File: src/rtl/alu_share_arbiter_pkg.sv
// Shared ALU op codes, widths and slot state for alu_share_arbiter.
// ALU_ILLEGAL_OP_CHECK_EN enables the op_legal() decode in the top.
package alu_share_arbiter_pkg;

  localparam int DW = 32;
  localparam int CW = 4;

  localparam logic [CW-1:0] OP_AND = 4'b0000;
  localparam logic [CW-1:0] OP_OR  = 4'b0001;
  localparam logic [CW-1:0] OP_ADD = 4'b0010;
  localparam logic [CW-1:0] OP_SUB = 4'b0110;
  localparam logic [CW-1:0] OP_SLT = 4'b0111;

  typedef enum logic {
    SLOT_EMPTY,
    SLOT_FULL
  } slot_e;

  function automatic logic op_legal(
    input logic [CW-1:0] op
  );
    case (op)
      OP_AND, OP_OR, OP_ADD,
      OP_SUB, OP_SLT: op_legal = 1'b1;
      default:        op_legal = 1'b0;
    endcase
  endfunction

endpackage

File: src/rtl/alu_share_arbiter_rr_arbiter.sv
// N-way round-robin grant generator; the pointer
// names the highest-priority requester.
module rr_arbiter #(
  parameter int N = 2
) (
  input  logic         clk,
  input  logic         reset,
  input  logic [N-1:0] req,
  output logic [N-1:0] gnt
);

  localparam int PW = (N > 1) ? $clog2(N) : 1;

  logic [PW-1:0] ptr_q;
  logic [PW-1:0] ptr_d;
  logic          found;

  always_comb begin
    gnt   = '0;
    ptr_d = ptr_q;
    found = 1'b0;
    for (int k = 0; k < N; k++) begin
      for (int i = 0; i < N; i++) begin
        if (!found && req[i] &&
            ((int'(ptr_q) + k) % N) == i) begin
          found  = 1'b1;
          gnt[i] = 1'b1;
          ptr_d  = PW'((i + 1) % N);
        end
      end
    end
  end

  always_ff @(posedge clk or posedge reset) begin
    if (reset) begin
      ptr_q <= '0;
    end else begin
      ptr_q <= ptr_d;
    end
  end

endmodule

File: src/rtl/alu_share_arbiter.sv
// Shares one combinational ALU among N_REQ requesters.
// Define ALU_ILLEGAL_OP_CHECK_EN to flag illegal ops via rsp_err.
module alu_share_arbiter #(
  parameter int N_REQ = 2,
  parameter int DW    = alu_share_arbiter_pkg::DW,
  parameter int CW    = alu_share_arbiter_pkg::CW
) (
  input  logic                clk,
  input  logic                reset,
  input  logic [N_REQ-1:0]    req_valid,
  output logic [N_REQ-1:0]    req_ready,
  input  logic [N_REQ*DW-1:0] req_a,
  input  logic [N_REQ*DW-1:0] req_b,
  input  logic [N_REQ*CW-1:0] req_op,
  output logic [N_REQ-1:0]    rsp_valid,
  input  logic [N_REQ-1:0]    rsp_ready,
  output logic [N_REQ*DW-1:0] rsp_result,
  output logic [N_REQ-1:0]    rsp_zero,
  output logic [N_REQ-1:0]    rsp_err,
  output logic [DW-1:0]       alu_a,
  output logic [DW-1:0]       alu_b,
  output logic [CW-1:0]       alu_ctrl,
  input  logic [DW-1:0]       alu_result,
  input  logic                alu_zero
);

  import alu_share_arbiter_pkg::*;

  slot_e             state_q [N_REQ];
  slot_e             state_d [N_REQ];
  logic [DW-1:0]     res_q   [N_REQ];
  logic [N_REQ-1:0]  zero_q;
  logic [N_REQ-1:0]  elig;
  logic [N_REQ-1:0]  gnt;
  logic [CW-1:0]     gnt_op;
  logic [DW-1:0]     cap_res;
  logic              cap_zero;

  // A full slot may be reloaded in the cycle it drains.
  always_comb begin
    elig = '0;
    for (int i = 0; i < N_REQ; i++) begin
      elig[i] = !reset && req_valid[i] &&
                (state_q[i] == SLOT_EMPTY ||
                 rsp_ready[i]);
    end
  end

  rr_arbiter #(
    .N (N_REQ)
  ) u_rr (
    .clk   (clk),
    .reset (reset),
    .req   (elig),
    .gnt   (gnt)
  );

  assign req_ready = gnt;

  always_comb begin
    alu_a  = '0;
    alu_b  = '0;
    gnt_op = '0;
    for (int i = 0; i < N_REQ; i++) begin
      if (gnt[i]) begin
        alu_a  = req_a[i*DW +: DW];
        alu_b  = req_b[i*DW +: DW];
        gnt_op = req_op[i*CW +: CW];
      end
    end
  end

`ifdef ALU_ILLEGAL_OP_CHECK_EN
  logic             illegal;
  logic [N_REQ-1:0] err_q;

  assign illegal  = (|gnt) && !op_legal(gnt_op);
  assign alu_ctrl = illegal ? OP_AND : gnt_op;
  assign cap_res  = illegal ? '0 : alu_result;
  assign cap_zero = illegal ? 1'b0 : alu_zero;
  assign rsp_err  = err_q;

  always_ff @(posedge clk or posedge reset) begin
    if (reset) begin
      err_q <= '0;
    end else begin
      for (int i = 0; i < N_REQ; i++) begin
        if (gnt[i]) err_q[i] <= illegal;
      end
    end
  end
`else
  assign alu_ctrl = gnt_op;
  assign cap_res  = alu_result;
  assign cap_zero = alu_zero;
  assign rsp_err  = '0;
`endif

  always_comb begin
    for (int i = 0; i < N_REQ; i++) begin
      state_d[i] = state_q[i];
      if (gnt[i]) begin
        state_d[i] = SLOT_FULL;
      end else if (state_q[i] == SLOT_FULL &&
                   rsp_ready[i]) begin
        state_d[i] = SLOT_EMPTY;
      end
    end
  end

  always_ff @(posedge clk or posedge reset) begin
    if (reset) begin
      zero_q <= '0;
      for (int i = 0; i < N_REQ; i++) begin
        state_q[i] <= SLOT_EMPTY;
        res_q[i]   <= '0;
      end
    end else begin
      for (int i = 0; i < N_REQ; i++) begin
        state_q[i] <= state_d[i];
        if (gnt[i]) begin
          res_q[i]  <= cap_res;
          zero_q[i] <= cap_zero;
        end
      end
    end
  end

  always_comb begin
    rsp_valid  = '0;
    rsp_result = '0;
    for (int i = 0; i < N_REQ; i++) begin
      rsp_valid[i]            = state_q[i] == SLOT_FULL;
      rsp_result[i*DW +: DW]  = res_q[i];
    end
  end

  assign rsp_zero = zero_q;

endmodule
File: config.mk
export PLATFORM = asap7
export DESIGN_NAME = alu_share_arbiter
export DESIGN_NICKNAME = d
export VERILOG_FILES = /design/src/rtl/alu_share_arbiter_pkg.sv /design/src/rtl/alu_share_arbiter_rr_arbiter.sv /design/src/rtl/alu_share_arbiter.sv
export SDC_FILE = /design/constraint.sdc
export NUM_CORES = 1
export LEC_CHECK = 0
export BUFFER_PORTS_ARGS = -buffer_cell BUFx2_ASAP7_75t_R
export CAP_MARGIN = 30
export CORE_MARGIN = 3
export CORE_UTILIZATION = 50
export CORNER = WC
export DETAILED_ROUTE_END_ITERATION = 7
export GPL_ROUTABILITY_DRIVEN = 0
export GPL_TIMING_DRIVEN = 0
export PLACE_DENSITY = 0.84
export SYNTH_ARGS = -nofsm -noshare
export SYNTH_HDL_FRONTEND = slang
export SYNTH_SLANG_ARGS = --single-unit
export TNS_END_PERCENT = 20
File: constraint.sdc
# times in ps, capacitances in fF
create_clock -name clk -period 755 [get_ports clk]
set_input_delay 113.25 -clock clk [delete_from_list [all_inputs] [get_ports clk]]
set_output_delay 113.25 -clock clk [all_outputs]
set_load 1 [all_outputs]
File: asap7_excerpts/config.mk
# Excerpt of asap7/config.mk
# A value set with ?= is a default, which the design's own settings replace.
export DONT_USE_CELLS          = *x1p*_ASAP7* *xp*_ASAP7*
export DONT_USE_CELLS          += SDF* ICG*
export MIN_ROUTING_LAYER       ?= M2
export MIN_CLK_ROUTING_LAYER   ?= M4
export MAX_ROUTING_LAYER       ?= M7
File: asap7_excerpts/tech.lef
# Excerpt of asap7/lef/asap7_tech_1x_201209.lef
LAYER M1
  TYPE ROUTING ;
  DIRECTION VERTICAL ;
  PITCH 0.036 ;
  WIDTH 0.018 ;
END M1
LAYER M2
  TYPE ROUTING ;
  DIRECTION HORIZONTAL ;
  WIDTH 0.018 ;
  PITCH 0.045 0.036 ;
END M2
LAYER M3
  TYPE ROUTING ;
  DIRECTION VERTICAL ;
  PITCH 0.036 ;
  WIDTH 0.018 ;
END M3
LAYER M4
  TYPE ROUTING ;
  DIRECTION HORIZONTAL ;
  PITCH 0.048 ;
  WIDTH 0.024 ;
END M4
LAYER M5
  TYPE ROUTING ;
  DIRECTION VERTICAL ;
  PITCH 0.048 ;
  WIDTH 0.024 ;
END M5
LAYER M6
  TYPE ROUTING ;
  DIRECTION HORIZONTAL ;
  PITCH 0.064 ;
  WIDTH 0.032 ;
END M6
LAYER M7
  TYPE ROUTING ;
  DIRECTION VERTICAL ;
  PITCH 0.064 ;
  WIDTH 0.032 ;
  TYPE ROUTING ;
  DIRECTION VERTICAL ;
END M7
# Excerpt of asap7/lef/asap7sc7p5t_28_R_1x_220121a.lef
SITE asap7sc7p5t
  CLASS CORE ;
  SIZE 0.054 BY 0.270 ;
END asap7sc7p5t
File: asap7_excerpts/setRC.tcl
# Excerpt of asap7/setRC.tcl
# Resistance in kohm and capacitance in fF, per um of wire. Final timing uses extracted values instead.
set_layer_rc -layer M2 -resistance 4.62311E-02 -capacitance 1.84542E-01
set_layer_rc -layer M3 -resistance 3.63251E-02 -capacitance 1.53955E-01
set_layer_rc -layer M4 -resistance 2.03083E-02 -capacitance 1.89434E-01
set_layer_rc -layer M5 -resistance 1.93005E-02 -capacitance 1.71593E-01
set_layer_rc -layer M6 -resistance 1.18619E-02 -capacitance 1.76146E-01
set_layer_rc -layer M7 -resistance 1.25311E-02 -capacitance 1.47030E-01
set_wire_rc -signal -resistance 3.23151E-02 -capacitance 1.73323E-01
set_wire_rc -clock -resistance 5.13971E-02 -capacitance 1.44549E-01
File: asap7_excerpts/cells.lib
/* An excerpt, not the whole library; the values are those that the flow read. It holds, for a
   selection of cell families, the type with the most instances after synthesis of the first run.
   Some cells of the worst setup path after layout of the first run are included. Delay tables are
   given for some arcs of that path. Where several tables fit an arc's edges, the slowest sets its
   delay; tables that set no delay on this path are left out. Units and nominal conditions, the same
   in each file, are given once. Everything else is left out. */
/* asap7/lib/NLDM/asap7sc7p5t_AO_RVT_SS_nldm_211120.lib.gz */
library (asap7sc7p5t_AO_RVT_SS_nldm_211120) {
  delay_model : table_lookup;
  capacitive_load_unit (1,ff);
  leakage_power_unit : "1pW";
  time_unit : "1ps";
  voltage_unit : "1V";
  nom_temperature : 100;
  nom_voltage : 0.63;
  operating_conditions (PVT_0P63V_100C) {
    process : 1;
    temperature : 100;
    voltage : 0.63;
  }
  lu_table_template (delay_template_7x7_x1) {
    variable_1 : input_net_transition;
    variable_2 : total_output_net_capacitance;
  }
  cell (AO32x1_ASAP7_75t_R) {
    area : 0.11664;
    pin (Y) {
      direction : output;
      function : "(A1 * A2 * A3) + (B1 * B2)";
      timing () {
        related_pin : "A3";
        timing_sense : positive_unate;
        timing_type : combinational;
        when : "(A1 * A2 * B1 * !B2)";
        cell_fall (delay_template_7x7_x1) {
          index_1 ("5, 10, 20, 40, 80, 160, 320");
          index_2 ("0.72, 1.44, 2.88, 5.76, 11.52, 23.04, 46.08");
          values ( \
            "44.4939, 49.8004, 58.4965, 73.722, 102.257, 158.285, 269.835", \
            "45.9461, 51.251, 59.9809, 75.2034, 103.741, 159.765, 271.318", \
            "48.4796, 53.771, 62.5539, 77.7741, 106.299, 162.331, 273.888", \
            "53.504, 58.8017, 67.57, 82.8114, 111.348, 167.387, 278.94", \
            "62.8079, 68.22, 76.9669, 92.2749, 120.799, 176.807, 288.352", \
            "76.1935, 81.9208, 91.1528, 106.802, 135.668, 191.775, 303.288", \
            "96.0535, 102.379, 112.27, 128.566, 157.689, 214.072, 325.856" \
          );
        }
      }
    }
    pin (A1) {
      direction : input;
      capacitance : 0.466978;
    }
    pin (A2) {
      direction : input;
      capacitance : 0.382854;
    }
    pin (A3) {
      direction : input;
      capacitance : 0.431154;
    }
    pin (B1) {
      direction : input;
      capacitance : 0.415392;
    }
    pin (B2) {
      direction : input;
      capacitance : 0.373094;
    }
  }
}
/* asap7/lib/NLDM/asap7sc7p5t_INVBUF_RVT_SS_nldm_220122.lib.gz */
library (asap7sc7p5t_INVBUF_RVT_SS_nldm_211120) {
  cell (BUFx2_ASAP7_75t_R) {
    area : 0.0729;
    leakage_power () {
      value : 1885.9;
    }
    pin (Y) {
      direction : output;
      function : "A";
    }
    pin (A) {
      direction : input;
      capacitance : 0.5065;
    }
  }
  cell (INVx1_ASAP7_75t_R) {
    area : 0.04374;
    leakage_power () {
      value : 707.158;
    }
    pin (Y) {
      direction : output;
      function : "!A";
    }
    pin (A) {
      direction : input;
      capacitance : 0.578766;
    }
  }
}
/* asap7/lib/NLDM/asap7sc7p5t_SIMPLE_RVT_SS_nldm_211120.lib.gz */
library (asap7sc7p5t_SIMPLE_RVT_SS_nldm_211120) {
  lu_table_template (delay_template_7x7_x1) {
    variable_1 : input_net_transition;
    variable_2 : total_output_net_capacitance;
  }
  cell (AND4x1_ASAP7_75t_R) {
    area : 0.10206;
    leakage_power () {
      value : 1383.4;
    }
    pin (Y) {
      direction : output;
      function : "(A * B * C * D)";
    }
    pin (A) {
      direction : input;
      capacitance : 0.553061;
    }
    pin (B) {
      direction : input;
      capacitance : 0.510941;
    }
    pin (C) {
      direction : input;
      capacitance : 0.507309;
    }
    pin (D) {
      direction : input;
      capacitance : 0.526481;
    }
  }
  cell (NOR2x1_ASAP7_75t_R) {
    area : 0.08748;
    pin (Y) {
      direction : output;
      function : "(!A * !B)";
      timing () {
        related_pin : "A";
        timing_sense : negative_unate;
        timing_type : combinational;
        cell_fall (delay_template_7x7_x1) {
          index_1 ("5, 10, 20, 40, 80, 160, 320");
          index_2 ("0.72, 1.44, 2.88, 5.76, 11.52, 23.04, 46.08");
          values ( \
            "12.0386, 15.6286, 22.8026, 36.8278, 64.767, 120.513, 231.886", \
            "13.7228, 17.4208, 24.5666, 38.6405, 66.4963, 122.243, 233.643", \
            "17.4058, 21.118, 28.2535, 42.3532, 70.3399, 125.952, 237.205", \
            "23.6587, 28.3449, 35.9602, 49.8647, 77.89, 133.478, 244.721", \
            "32.5823, 38.8807, 49.1963, 65.5221, 93.3472, 148.663, 259.699", \
            "45.3184, 54.0087, 68.5181, 90.6727, 124.382, 180.645, 290.304", \
            "63.9678, 75.7201, 95.4401, 126.185, 173.026, 242.659, 353.637" \
          );
        }
      }
    }
    pin (A) {
      direction : input;
      capacitance : 0.940205;
    }
    pin (B) {
      direction : input;
      capacitance : 0.955654;
    }
  }
  cell (OR4x1_ASAP7_75t_R) {
    area : 0.10206;
    pin (Y) {
      direction : output;
      function : "(A) + (B) + (C) + (D)";
      timing () {
        related_pin : "D";
        timing_sense : positive_unate;
        timing_type : combinational;
        cell_fall (delay_template_7x7_x1) {
          index_1 ("5, 10, 20, 40, 80, 160, 320");
          index_2 ("0.72, 1.44, 2.88, 5.76, 11.52, 23.04, 46.08");
          values ( \
            "56.8821, 63.1783, 73.3117, 90.016, 119.582, 175.923, 287.422", \
            "57.9101, 64.2198, 74.318, 91.0416, 120.609, 176.954, 288.462", \
            "59.705, 66.0229, 76.118, 92.8381, 122.403, 178.752, 290.258", \
            "62.8918, 69.2171, 79.3043, 96.0238, 125.631, 181.93, 293.455", \
            "68.3739, 74.7798, 84.9038, 101.72, 131.353, 187.615, 299.114", \
            "75.2236, 81.9544, 92.5313, 109.861, 140.027, 196.596, 308.073", \
            "85.4376, 92.6479, 103.887, 121.816, 152.666, 209.758, 321.758" \
          );
        }
      }
    }
    pin (A) {
      direction : input;
      capacitance : 0.553988;
    }
    pin (B) {
      direction : input;
      capacitance : 0.50988;
    }
    pin (C) {
      direction : input;
      capacitance : 0.505853;
    }
    pin (D) {
      direction : input;
      capacitance : 0.524946;
    }
  }
}
Cells and area after synthesis of the first run, for the excerpt's cell types
- cells by type (cell type ; number ; area of all instances (um^2)):
    BUFx2 ; 184 ; 13.414
    INVx1 ; 105 ; 4.593
    AND4x1 ; 102 ; 10.410
    AO32x1 ; 68 ; 7.932
    OR4x1 ; 36 ; 3.674
    NOR2x1 ; 2 ; 0.175
    types not in the excerpt (17) ; 230 ; 49.382
    total ; 727 ; 89.580

Slew, load and delay along the final worst setup path of the first run
Extracted parasitics: loads include the wires, and delays are computed at the effective capacitance, not at the whole load.
- path kind: reg2out
- clock arrival at the launching flip-flop: 90.7 ps
- arcs (cell type ; pins ; edge in and out ; wire delay to the input (ps) ; input transition (ps) ; load (fF) ; cell delay (ps)):
    DFFASRHQNx1 ; CLK -> QN ; rise -> rise ; 0.0 ; 32.6 ; 2.38 ; 102.1
    NOR2x1 ; A -> Y ; rise -> fall ; 0.4 ; 55.8 ; 6.37 ; 58.3
    OR4x1 ; D -> Y ; fall -> fall ; 0.7 ; 79.3 ; 6.44 ; 104.6
    BUFx2 ; A -> Y ; fall -> fall ; 0.7 ; 82.7 ; 5.91 ; 64.6
    AO32x1 ; A3 -> Y ; fall -> fall ; 0.8 ; 39.8 ; 1.23 ; 57.1
    BUFx2 ; A -> Y ; fall -> fall ; 0.2 ; 23.5 ; 0.59 ; 31.4
    BUFx2 ; A -> Y ; fall -> fall ; 0.0 ; 10.8 ; 1.44 ; 29.6
- data arrival time: 541.3 ps
- data required time: 641.8 ps
- slack: 100.4 ps

==> summary.md, run 1 <==
| Metric | Value |
|---|---|
| Core Rows | `48` |
| Num CTS Buffers | `9` |
| R2r setup slk | `326 ps` |
| Initial core utilization | `51.8%` |
| DR pass1 iterations | `4` |
| GRT Residual Overflow | `0` |
| RR Startpoint | `u_rr.ptr_q` |
| Seq/Total Area, Yosys | `29.2%` |
| Clock skew | `4.36 ps` |
| R2R depth | `6` |
| Layout filler cell count | `1007` |
| CP Launch Type | `register` |
| Area grow syn2layout | `34.5%` |
| Post-synthesis instance total | `727` |
| PostCTS Resize Cnt | `0` |
| Crit path DAT | `541 ps` |
| Clock tree sinks | `69` |
| Max clock buf depth | `2` |
| Core ar. | `173 sq um` |
| Vias | `9240` |
| Vias in the first global route | `8404` |
| Share of layout cells above drive strength 1 | `53.6%` |
| Largest net degree at the start of global routing | `27` |
| Critical Path Fanout Max | `10` |
| RR Endpoint | `rsp_result[61]` |
| IO Port Bufs | `311` |
| M4 WL post-DR | `734 microns` |
| Fmax | `1530 MHz` |
| Clock Pin Slew Worst Setup and Hold Paths | `36 ps` |
| Setup_tns | `0 ps` |
| Final wirelength | `3.50 mm` |
| Post-synth top area cell | `DFFASRHQNx1` |
| Setup Viol. Count Final | `0` |
| Tot GR Track Use | `10.6%` |
| Wl on M2 | `974 microns` |
| Final period utilization | `86.7%` |
| Antenna Cells | `0` |
| TritonCTS clock tree | `built` |
| Fin. max-slew vios | `0` |
| Post-CTS Repair Setup Buffers | `0` |
| Most numerous cell on the critical path | `BUFx2` |
| Required @ worst endpoint | `642 ps` |
| Hold Path Sink | `rsp_result[52]` |
| Hold Path Class | `reg2reg` |
| Fin. Hold Viols | `0` |
| HPWL after detailed placement | `2.96 mm` |
| CP Cell Sequence | `NOR2x1, OR4x1, BUFx2, AO32x1, BUFx2, BUFx2` |
| Max stage delay on crit path | `105 ps` |
| P_leak | `1260 nW` |
| Crit. End Element | `primary output` |
| First-pass GRT wire length | `4.99 mm` |
| DRC | `0` |
| Post-CTS Hold Buffers | `0` |
| Most frequent cells in the layout | `BUFx2, INVx1, AND4x1, DFFASRHQNx1, TIEHIx1` |
| Die Ht | `19.4 microns` |
| Clock root cell | `BUFx4` |
| Nets | `1296` |
| Die W | `19.4 microns` |
| Total of warnings raised by yosys | `1` |
| Vias per cell | `7.56` |
| Synth top area cells | `DFFASRHQNx1, BUFx2, AND4x1` |
| Routed M3 length | `1.38 mm` |
| Post-layout min period | `655 ps` |
| 1st-iter DRT viols | `394` |
| Post-DR wirelength/cell | `2.86 microns` |
| Yosys reg bits | `69` |
| Io pins | `315` |
| Post-synth design cell area | `89.6 sq um` |
| Worst Hold Launch | `rsp_result[52]` |
| Clock Latency Late Sink | `91 ps` |
| Power Dens Cells | `3080 nW/um^2` |
| Area of the die | `376 sq um` |
| Crit Path Category | `reg2out` |
| RSZ-0062 raised after global routing | `no` |
| Worst hold stages | `1` |
| Highest Signal Layer | `M6` |
| Syn avg cell area | `0.123 sq um` |
| Most common cell after layout, fill and taps aside | `BUFx2` |
| Max-slew headroom | `64.6%` |
| Tightest Pin Transition | `113 ps` |
| Run status | `finished clean` |
| Pwr Total | `0.371 mW` |
| Synth unique cells | `23` |
| CP max stage cell | `OR4x1` |
| Antenna Violating Nets Remaining | `0` |
| H-tree Lvls | `3` |
| Max cap viols | `0` |
| Synth top area share | `29.2%` |
| Worst vdd ir | `1.04 mV` |
==> cells by family (layout without fill, tap and decap cells) <==
group | Yosys count | count (layout) | share of synthesized area, %
AND/OR/NAND/NOR | 178 | 178 | 20.7
flip-flops | 69 | 69 | 29.2
other | 2 | 71 | 0.0977
buffers and inverters | 308 | 638 | 22.5
AO/OA/AOI/OAI | 170 | 170 | 27.5
==> area by class of cell <==
type                            count  area (sq um)  area share (%)
Buffer                            202          15.6            12.9
Clock buffer                       11          1.17           0.968
Clock inverter                      5         0.423           0.351
Inverter                          106          4.65            3.86
Multi-Input combinational cell    348          43.1            35.8
Sequential cell                    69          26.2            21.7
Tap cell                           96          2.80            2.32
Tie cell                           71          3.11            2.58
Timing Repair Buffer              314          23.5            19.5
==> metrics by stage <==
step                util [%]  instance area, sq um  worst slack (ps)  instances  hold WS (ps)
floorplan                  -                  92.6               218        796          80.0
finish                  69.7                   120               100       1222          82.7
global route            69.7                   120              81.3       1222          78.9
global placement        68.3                   118              95.1       1203          83.2
detailed placement      68.8                   119               176       1206          83.0
CTS                     69.7                   120               104       1222          83.3
==> cell usage after synthesis, drive strengths merged <==
master,count
AND2,1
AND3,1
AND4,102
AO21,1
AO31,33
AO32,68
AOI22,33
BUF,202
DFFASRHQN,69
INV,106
NAND2,1
NOR2,2
OA21,1
OA211,34
OR2,2
OR4,36
OR5,33
TIEHI,1
TIELO,1
==> metal layers <==
metal | global-route usage [%] | vias to the layer above
M5 | 8.00 | 4
M4 | 8.55 | 208
M2 | 19.4 | 4738
M1 | - | 3373
M3 | 17.4 | 917
M6 | 0 | 0
M7 | 0 | -
==> how the worst max path moves through the flow <==
stage	to	cells past startpoint	startpoint	slack, ps
finish	alu_b[15]	6	rsp_valid[1]	100
global route	alu_a[17]	6	rsp_valid[1]	81
CTS	alu_b[15]	6	rsp_valid[1]	104
detailed placement	alu_b[15]	8	reset	176
global placement	rsp_result[56]	7	reset	95
floorplan	rsp_result[48]	6	reset	218
==> state kept, by name, summed over array words and instances, names as in the netlist <==
register and cells:
u_rr.ptr_q 1, rsp_zero 2, rsp_result 64, rsp_valid 2
==> worst max-delay path: cells and delay by family, from the launching register on <==
| family | cells | cell delay [ps] |
|---|---|---|
| AO/OA/AOI/OAI | 1 | 57 |
| flip-flops | 1 | 102 |
| AND/OR/NAND/NOR | 2 | 163 |
| buffers and inverters | 3 | 126 |
==> report_power, final <==
part / leakage (nW) / internal, mW / total [mW] / switching (mW)
sequential: 180 / 0.110 / 0.122 / 0.0118
combinational: 1050 / 0.103 / 0.193 / 0.0892
clock: 25.8 / 0.0239 / 0.0560 / 0.0321
Note: power is estimated with default switching activity, not from simulation.
==> run 2: changes to the inputs <==
- REMOVE_ABC_BUFFERS: unset -> 1
==> run 2 against run 1 <==
  * Cell count fell by 13%
  * First-iteration DRC count is 15% lower
  * Setup slack got worse by 82 ps
  * Non-clock buffer count is 156 lower
  * Power is 2.2% lower
  * Wire length rose by 1.4%
  * Global-route usage is 0.062 points higher
  * Utilization fell by 4.2 points
  * Clock power is 11% higher
  * Critical path depth grew 4
  * Critical endpoint is now alu_b[29]
  * Largest cell class unchanged
==> summary.md, run 2 (synthesis results as in run 1) <==
| Metric | Value |
|---|---|
| Die Ht | `19.4 microns (unchanged)` |
| Initial core utilization | `51.8% (unchanged)` |
| Antenna Cells | `0 (unchanged)` |
| Fin. Hold Viols | `0 (unchanged)` |
| Hold Path Class | `reg2reg (unchanged)` |
| Largest net degree at the start of global routing | `51 (was 27)` |
| Worst Path Buf+Inv | `8 (was 3)` |
| Stages on worst setup path | `10 (was 6)` |
| Fin. max-slew vios | `0 (unchanged)` |
| Crit Path Category | `in2out (was reg2out)` |
| Clock root cell | `BUFx4 (unchanged)` |
| Antenna Violating Nets Remaining | `0 (unchanged)` |
| CP max stage cell | `AND3x2 (was OR4x1)` |
| Delay-heaviest family, CP | `buffers and inverters (was simple AND/OR/NAND/NOR gates)` |
| Critical Path Fanout Max | `43 (was 10)` |
| Share of layout cells above drive strength 1 | `46.4% (was 53.6%)` |
| First-pass GRT wire length | `5.03 mm (was 4.99 mm)` |
| Io pins | `315 (unchanged)` |
| Max-slew headroom | `29.2% (was 64.6%)` |
| Crit. End Element | `primary output (unchanged)` |
| Final wirelength | `3.54 mm (was 3.50 mm)` |
| Die W | `19.4 microns (unchanged)` |
| Tot GR Track Use | `10.7% (was 10.6%)` |
| Vias | `8891 (was 9240)` |
| Post-DR wirelength/cell | `3.33 microns (was 2.86 microns)` |
| Post-layout min period | `736 ps (was 655 ps)` |
| R2R depth | `6 (unchanged)` |
| Post-CTS Repair Setup Buffers | `0 (unchanged)` |
| Max cap viols | `0 (unchanged)` |
| DR pass1 iterations | `4 (unchanged)` |
| P_leak | `1190 nW (was 1260 nW)` |
| Final period utilization | `97.5% (was 86.7%)` |
| Required @ worst endpoint | `642 ps (about the same)` |
| Footprint of the multi-input gates | `43.2 sq um (was 43.1 sq um)` |
| Final Non-Filler Cells | `1064 (was 1222)` |
| CP Cell Sequence | `BUFx3, BUFx16f, INVx4, BUFx16f, BUFx16f, AND3x2, BUFx6f, BUFx6f, AO32x1, BUFx2 (was NOR2x1, OR4x1, BUFx2, AO32x1, BUFx2, BUFx2)` |
| HPWL after detailed placement | `2.85 mm (was 2.96 mm)` |
| IO Port Bufs | `312 (was 311)` |
| Core Rows | `48 (unchanged)` |
| H-tree Lvls | `3 (unchanged)` |
| Setup Viol. Count Final | `0 (unchanged)` |
| R2r setup slk | `214 ps (was 326 ps)` |
| Layout filler cell count | `904 (was 1007)` |
| PostCTS Resize Cnt | `5 (was 0)` |
| Run status | `finished clean (unchanged)` |
| Most numerous cell on the critical path | `BUFx16f (was BUFx2)` |
| Clock skew | `7.06 ps (was 4.36 ps)` |
| Hold_ws | `82.5 ps (was 82.7 ps)` |
| RSZ-0062 raised after global routing | `no (unchanged)` |
| RR Startpoint | `rsp_valid[1] (was u_rr.ptr_q)` |
| Most common cell after layout, fill and taps aside | `BUFx2 (unchanged)` |
| RR Endpoint | `rsp_result[16] (was rsp_result[61])` |
| Vias in the first global route | `7482 (was 8404)` |
| Max stage delay on crit path | `77 ps (was 105 ps)` |
| DRC | `0 (unchanged)` |
| Nets | `1140 (was 1296)` |
| Tightest Pin Transition | `227 ps (was 113 ps)` |
| Power Dens Cells | `3200 nW/um^2 (was 3080 nW/um^2)` |
| Crit path to | `alu_b[29] (was alu_b[15])` |
| Critical Path Source | `reset (was rsp_valid[1])` |
| Total area of sequential cells | `26.2 sq um (unchanged)` |
| Clock Pin Slew Worst Setup and Hold Paths | `35 ps (was 36 ps)` |
| Post-place setup slack | `-91.6 ps (was 176 ps)` |
| 1st-iter DRT viols | `333 (was 394)` |
| TritonCTS clock tree | `built (unchanged)` |
| Post-route setup slack | `18.7 ps (was 100 ps)` |
| Worst vdd ir | `1.18 mV (was 1.04 mV)` |
| Max reg flops | `64 (unchanged)` |
| Crit path DAT | `623 ps (was 541 ps)` |
| Clock Latency Late Sink | `93 ps (was 91 ps)` |
| Area grow syn2layout | `26.4% (was 34.5%)` |
| Dpl cells | `1050 (was 1206)` |
| Max clock buf depth | `2 (unchanged)` |
| GRT Residual Overflow | `0 (unchanged)` |
| Clock tree sinks | `69 (unchanged)` |
| Vias per cell | `8.36 (was 7.56)` |
| Area of the die | `376 sq um (unchanged)` |
| Most frequent cells in the layout | `BUFx2, INVx1, AND4x1, DFFASRHQNx1, TIEHIx1 (unchanged)` |
| Post-CTS Hold Buffers | `0 (unchanged)` |
| Fmax | `1360 MHz (was 1530 MHz)` |
| Core ar. | `173 sq um (unchanged)` |
| CP Launch Type | `input pin (was register)` |
| Num CTS Buffers | `9 (unchanged)` |
run 2: stage by stage:
stage | cell area [sq um] | setup TNS [ps] | power [mW] | utilization [%]
after global placement | 103 | -229158 | 0.291 | 59.4
after floorplan | 77.1 | -122324 | 0.222 | -
after detailed placement | 111 | -4839 | 0.304 | 64.5
after CTS | 113 | 0 | 0.365 | 65.5
final | 113 | 0 | 0.363 | 65.5
after global routing | 113 | 0 | 0.377 | 65.5
run 2: routing by layer:
layer	share of wire [%]	GRT usage [%]	wire, microns
M5	4.9	2.94	173
M3	42	19.2	1500
M7	0	0	0
M4	22	9.50	778
M2	31	21.3	1090
M6	0	0	0
run 2: worst min-delay path by stage:
stage                         from             end  slack (ps)  depth (start not counted)
floorplan           rsp_result[32]  rsp_result[32]          81                          1
global placement    rsp_result[51]  rsp_result[51]          83                          1
detailed placement  rsp_result[36]  rsp_result[36]          83                          1
CTS                 rsp_result[36]  rsp_result[36]          83                          1
global route         alu_result[7]  rsp_result[39]          85                          4
finish              rsp_result[32]  rsp_result[32]          82                          1
run 2: area by class of cell:
type                    instances  share of cell area (%)
multi-input cells             348                    38.1
inverters                     106                    4.18
well taps                      96                    2.47
flip-flops and latches         69                    23.1
tie cells                      71                    2.74
clock buffers                  14                    1.54
repair buffers                360                    27.8
run 2: where the power goes:
group	leakage [nW]	internal [mW]	switching (mW)
logic	980	0.0919	0.0860
clock network	30.9	0.0333	0.0290
registers	180	0.110	0.0111
==> run 3: changes to the inputs <==
- CAP_MARGIN: 30 -> 25
- clock period: 755 -> 910 ps (I/O delays scaled with it)
==> run 3 against run 2 <==
  * Utilization rose by 0.22 points
  * Global-route usage did not move
  * Final area rose by 0.34%
  * Critical endpoint is now alu_b[6]
  * First-iteration DRC count rose by 16%
  * Wire length rose by 0.25%
  * Largest power group unchanged
  * Cell count rose by 0.19%
  * Combinational power fell by 17%
  * Die area did not move
  * Sequential share of layout area fell by 0.077 points
  * Critical path depth did not move
==> summary.md, run 3 (synthesis results as in run 1) <==
| Metric | Value |
|---|---|
| Nets | `1142 (was 1140)` |
| Dpl cells | `1050 (unchanged)` |
| Antenna Cells | `0 (unchanged)` |
| Worst hold stages | `1 (unchanged)` |
| RR Startpoint | `rsp_valid[1] (unchanged)` |
| Area grow syn2layout | `26.9% (was 26.4%)` |
| Post-place setup slack | `16.9 ps (was -91.6 ps)` |
| Core Rows | `48 (unchanged)` |
| Hold_ws | `82.6 ps (was 82.5 ps)` |
| Vias per cell | `8.39 (was 8.36)` |
| Share of layout cells above drive strength 1 | `46.4% (about the same)` |
| IO Port Bufs | `312 (unchanged)` |
| Die Ht | `19.4 microns (unchanged)` |
| Critical Path Fanout Max | `34 (was 43)` |
| Fin. Hold Viols | `0 (unchanged)` |
| Largest net degree at the start of global routing | `51 (unchanged)` |
| Power Dens Cells | `2660 nW/um^2 (was 3200 nW/um^2)` |
| Most common cell after layout, fill and taps aside | `BUFx2 (unchanged)` |
| Io pins | `315 (unchanged)` |
| Sw frac | `34.8% (about the same)` |
| HPWL after detailed placement | `2.85 mm (unchanged)` |
| Antenna Violating Nets Remaining | `0 (unchanged)` |
| Layout filler cell count | `909 (was 904)` |
| CP max stage cell | `OR4x1 (was AND3x2)` |
| Hold Path Sink | `rsp_result[32] (unchanged)` |
| Most frequent cells in the layout | `BUFx2, INVx1, AND4x1, DFFASRHQNx1, TIEHIx1 (unchanged)` |
| GRT Residual Overflow | `0 (unchanged)` |
| Crit Path Category | `in2out (unchanged)` |
| Area of the die | `376 sq um (unchanged)` |
| DRC | `0 (unchanged)` |
| Post-route setup slack | `94.1 ps (was 18.7 ps)` |
| Max-slew headroom | `0.125% (was 29.2%)` |
| Fmax | `1230 MHz` |
| Most numerous cell on the critical path | `BUFx6f (was BUFx16f)` |
| Vias | `8945 (was 8891)` |
| Clock Latency Late Sink | `92 ps (was 93 ps)` |
| 1st-iter DRT viols | `385 (was 333)` |
| Clock root cell | `BUFx4 (unchanged)` |
| Reg power frac | `33.4% (was 33.5%)` |
| Comb power frac | `49.4% (was 49.3%)` |
| Core ar. | `173 sq um (unchanged)` |
| RSZ-0062 raised after global routing | `no (unchanged)` |
| Run status | `finished clean (unchanged)` |
| Post-CTS Repair Setup Buffers | `0 (unchanged)` |
| Design area | `114 sq um (was 113 sq um)` |
| NetSw | `0.105 mW (was 0.126 mW)` |
| CP Cell Sequence | `BUFx2, BUFx10, BUFx12f, INVx2, OR4x1, BUFx6f, BUFx6f, BUFx6f, AO32x1, BUFx2 (was BUFx3, BUFx16f, INVx4, BUFx16f, BUFx16f, AND3x2, BUFx6f, BUFx6f, AO32x1, BUFx2)` |
| Max reg flops | `64 (unchanged)` |
| Placed Area | `111 sq um (unchanged)` |
| Final wirelength | `3.55 mm (was 3.54 mm)` |
| Required @ worst endpoint | `774 ps (was 642 ps)` |
| RR Endpoint | `rsp_result[16] (unchanged)` |
| Worst Hold Launch | `rsp_result[32] (unchanged)` |
| Worst Path Buf+Inv | `8 (unchanged)` |
| R2r setup slk | `368 ps (was 214 ps)` |
| Setup_tns | `0 ps (unchanged)` |
| Internal cell power | `0.196 mW (was 0.236 mW)` |
| Post-CTS Hold Buffers | `0 (unchanged)` |
| P_leak | `1200 nW (was 1190 nW)` |
| Clock skew | `6.39 ps (was 7.06 ps)` |
| Die W | `19.4 microns (unchanged)` |
| PostCTS Resize Cnt | `0 (was 5)` |
| Num CTS Buffers | `9 (unchanged)` |
| CP Launch Type | `input pin (unchanged)` |
| Clock share of power | `17.1% (was 17.2%)` |
| Clock Pin Slew Worst Setup and Hold Paths | `34 ps (was 35 ps)` |
| Worst vdd ir | `0.984 mV (was 1.18 mV)` |
| Hold Path Class | `reg2reg (unchanged)` |
| Final Non-Filler Cells | `1066 (was 1064)` |
| Final period utilization | `89.7%` |
| Post-DR wirelength/cell | `3.33 microns (about the same)` |
| Fin. max-slew vios | `0 (unchanged)` |
| Max clock buf depth | `2 (unchanged)` |
| DR pass1 iterations | `4 (unchanged)` |
| R2R depth | `6 (unchanged)` |
| Setup Viol. Count Final | `0 (unchanged)` |
| Crit path DAT | `679 ps (was 623 ps)` |
| Post-layout min period | `816 ps` |
| Initial core utilization | `51.8% (unchanged)` |
| Crit. End Element | `primary output (unchanged)` |
| Max cap viols | `0 (unchanged)` |
| First-pass GRT wire length | `5.03 mm (unchanged)` |
| Tightest Pin Transition | `320 ps (was 227 ps)` |
| Tot GR Track Use | `10.7% (unchanged)` |
| Vias in the first global route | `7482 (unchanged)` |
| Delay-heaviest family, CP | `buffers and inverters (unchanged)` |
| Clock tree sinks | `69 (unchanged)` |
| H-tree Lvls | `3 (unchanged)` |
| Max stage delay on crit path | `90 ps (was 77 ps)` |
| TritonCTS clock tree | `built (unchanged)` |
## run 3: cell count changes in the layout (fill, tap and decap cells not counted)
cell,before,now
INVx4,2,1
BUFx2,310,311
BUFx3,2,1
AND3x2,1,0
BUFx10,4,5
OR2x2,1,2
INVx2,1,2
AND3x1,0,1
OR2x4,1,0
BUFx12f,1,2
## run 3: power groups by stage
stage                     clock network, mW  logic [mW]  registers, mW
after CTS                            0.0515       0.150          0.101
after detailed placement                  0       0.150          0.103
after global routing                 0.0543       0.157          0.102
after floorplan                           0      0.0801          0.104
after global placement                    0       0.136          0.106
final                                0.0517       0.149          0.101
## run 3: cell type report
type,count,area (sq um),area share [%]
tie,71,3.11,2.73
sequential,69,26.2,23.0
inverter,106,4.71,4.14
tap,96,2.80,2.46
clock buffer,14,1.75,1.54
multi-input combinational,348,43.1,38.0
timing repair buffer,362,32.0,28.1
## run 3: stage by stage
stage          util (%)  power [mW]
2_1_floorplan         -       0.184
3_3_place_gp       59.4       0.242
3_5_place_dp       64.5       0.252
4_1_cts            65.5       0.303
5_1_grt            65.7       0.313
6_report           65.7       0.302
## run 3: worst register-to-register path, stage delays in order, from the launching register on
cell and delay [ps]:
DFFASRHQNx1 101, OR2x2 89, BUFx12 75, AND4x1 108, BUFx6f 59, BUFx6f 35, OA211x2 45
## run 3: worst max path at each step
stage,startpoint,to,slack [ps],cells past startpoint
2_1_floorplan,reset,alu_a[0],-777,3
3_3_place_gp,reset,alu_ctrl[2],-1388,5
3_5_place_dp,req_valid[0],alu_a[31],17,8
4_1_cts,req_valid[0],alu_a[31],16,8
5_1_grt,rsp_valid[0],alu_b[15],79,6
6_report,req_valid[0],alu_b[6],94,10
## run 3: per-layer routing
layer | share of wire (%) | routed length [microns] | GRT usage [%] | up-vias
M1 | - | - | - | 3063
M2 | 31 | 1110 | 21.3 | 4802
M3 | 42 | 1500 | 19.2 | 950
M4 | 22 | 776 | 9.50 | 126
M5 | 4.7 | 166 | 2.94 | 4
M6 | 0 | 0 | 0 | 0
M7 | 0 | 0 | 0 | -
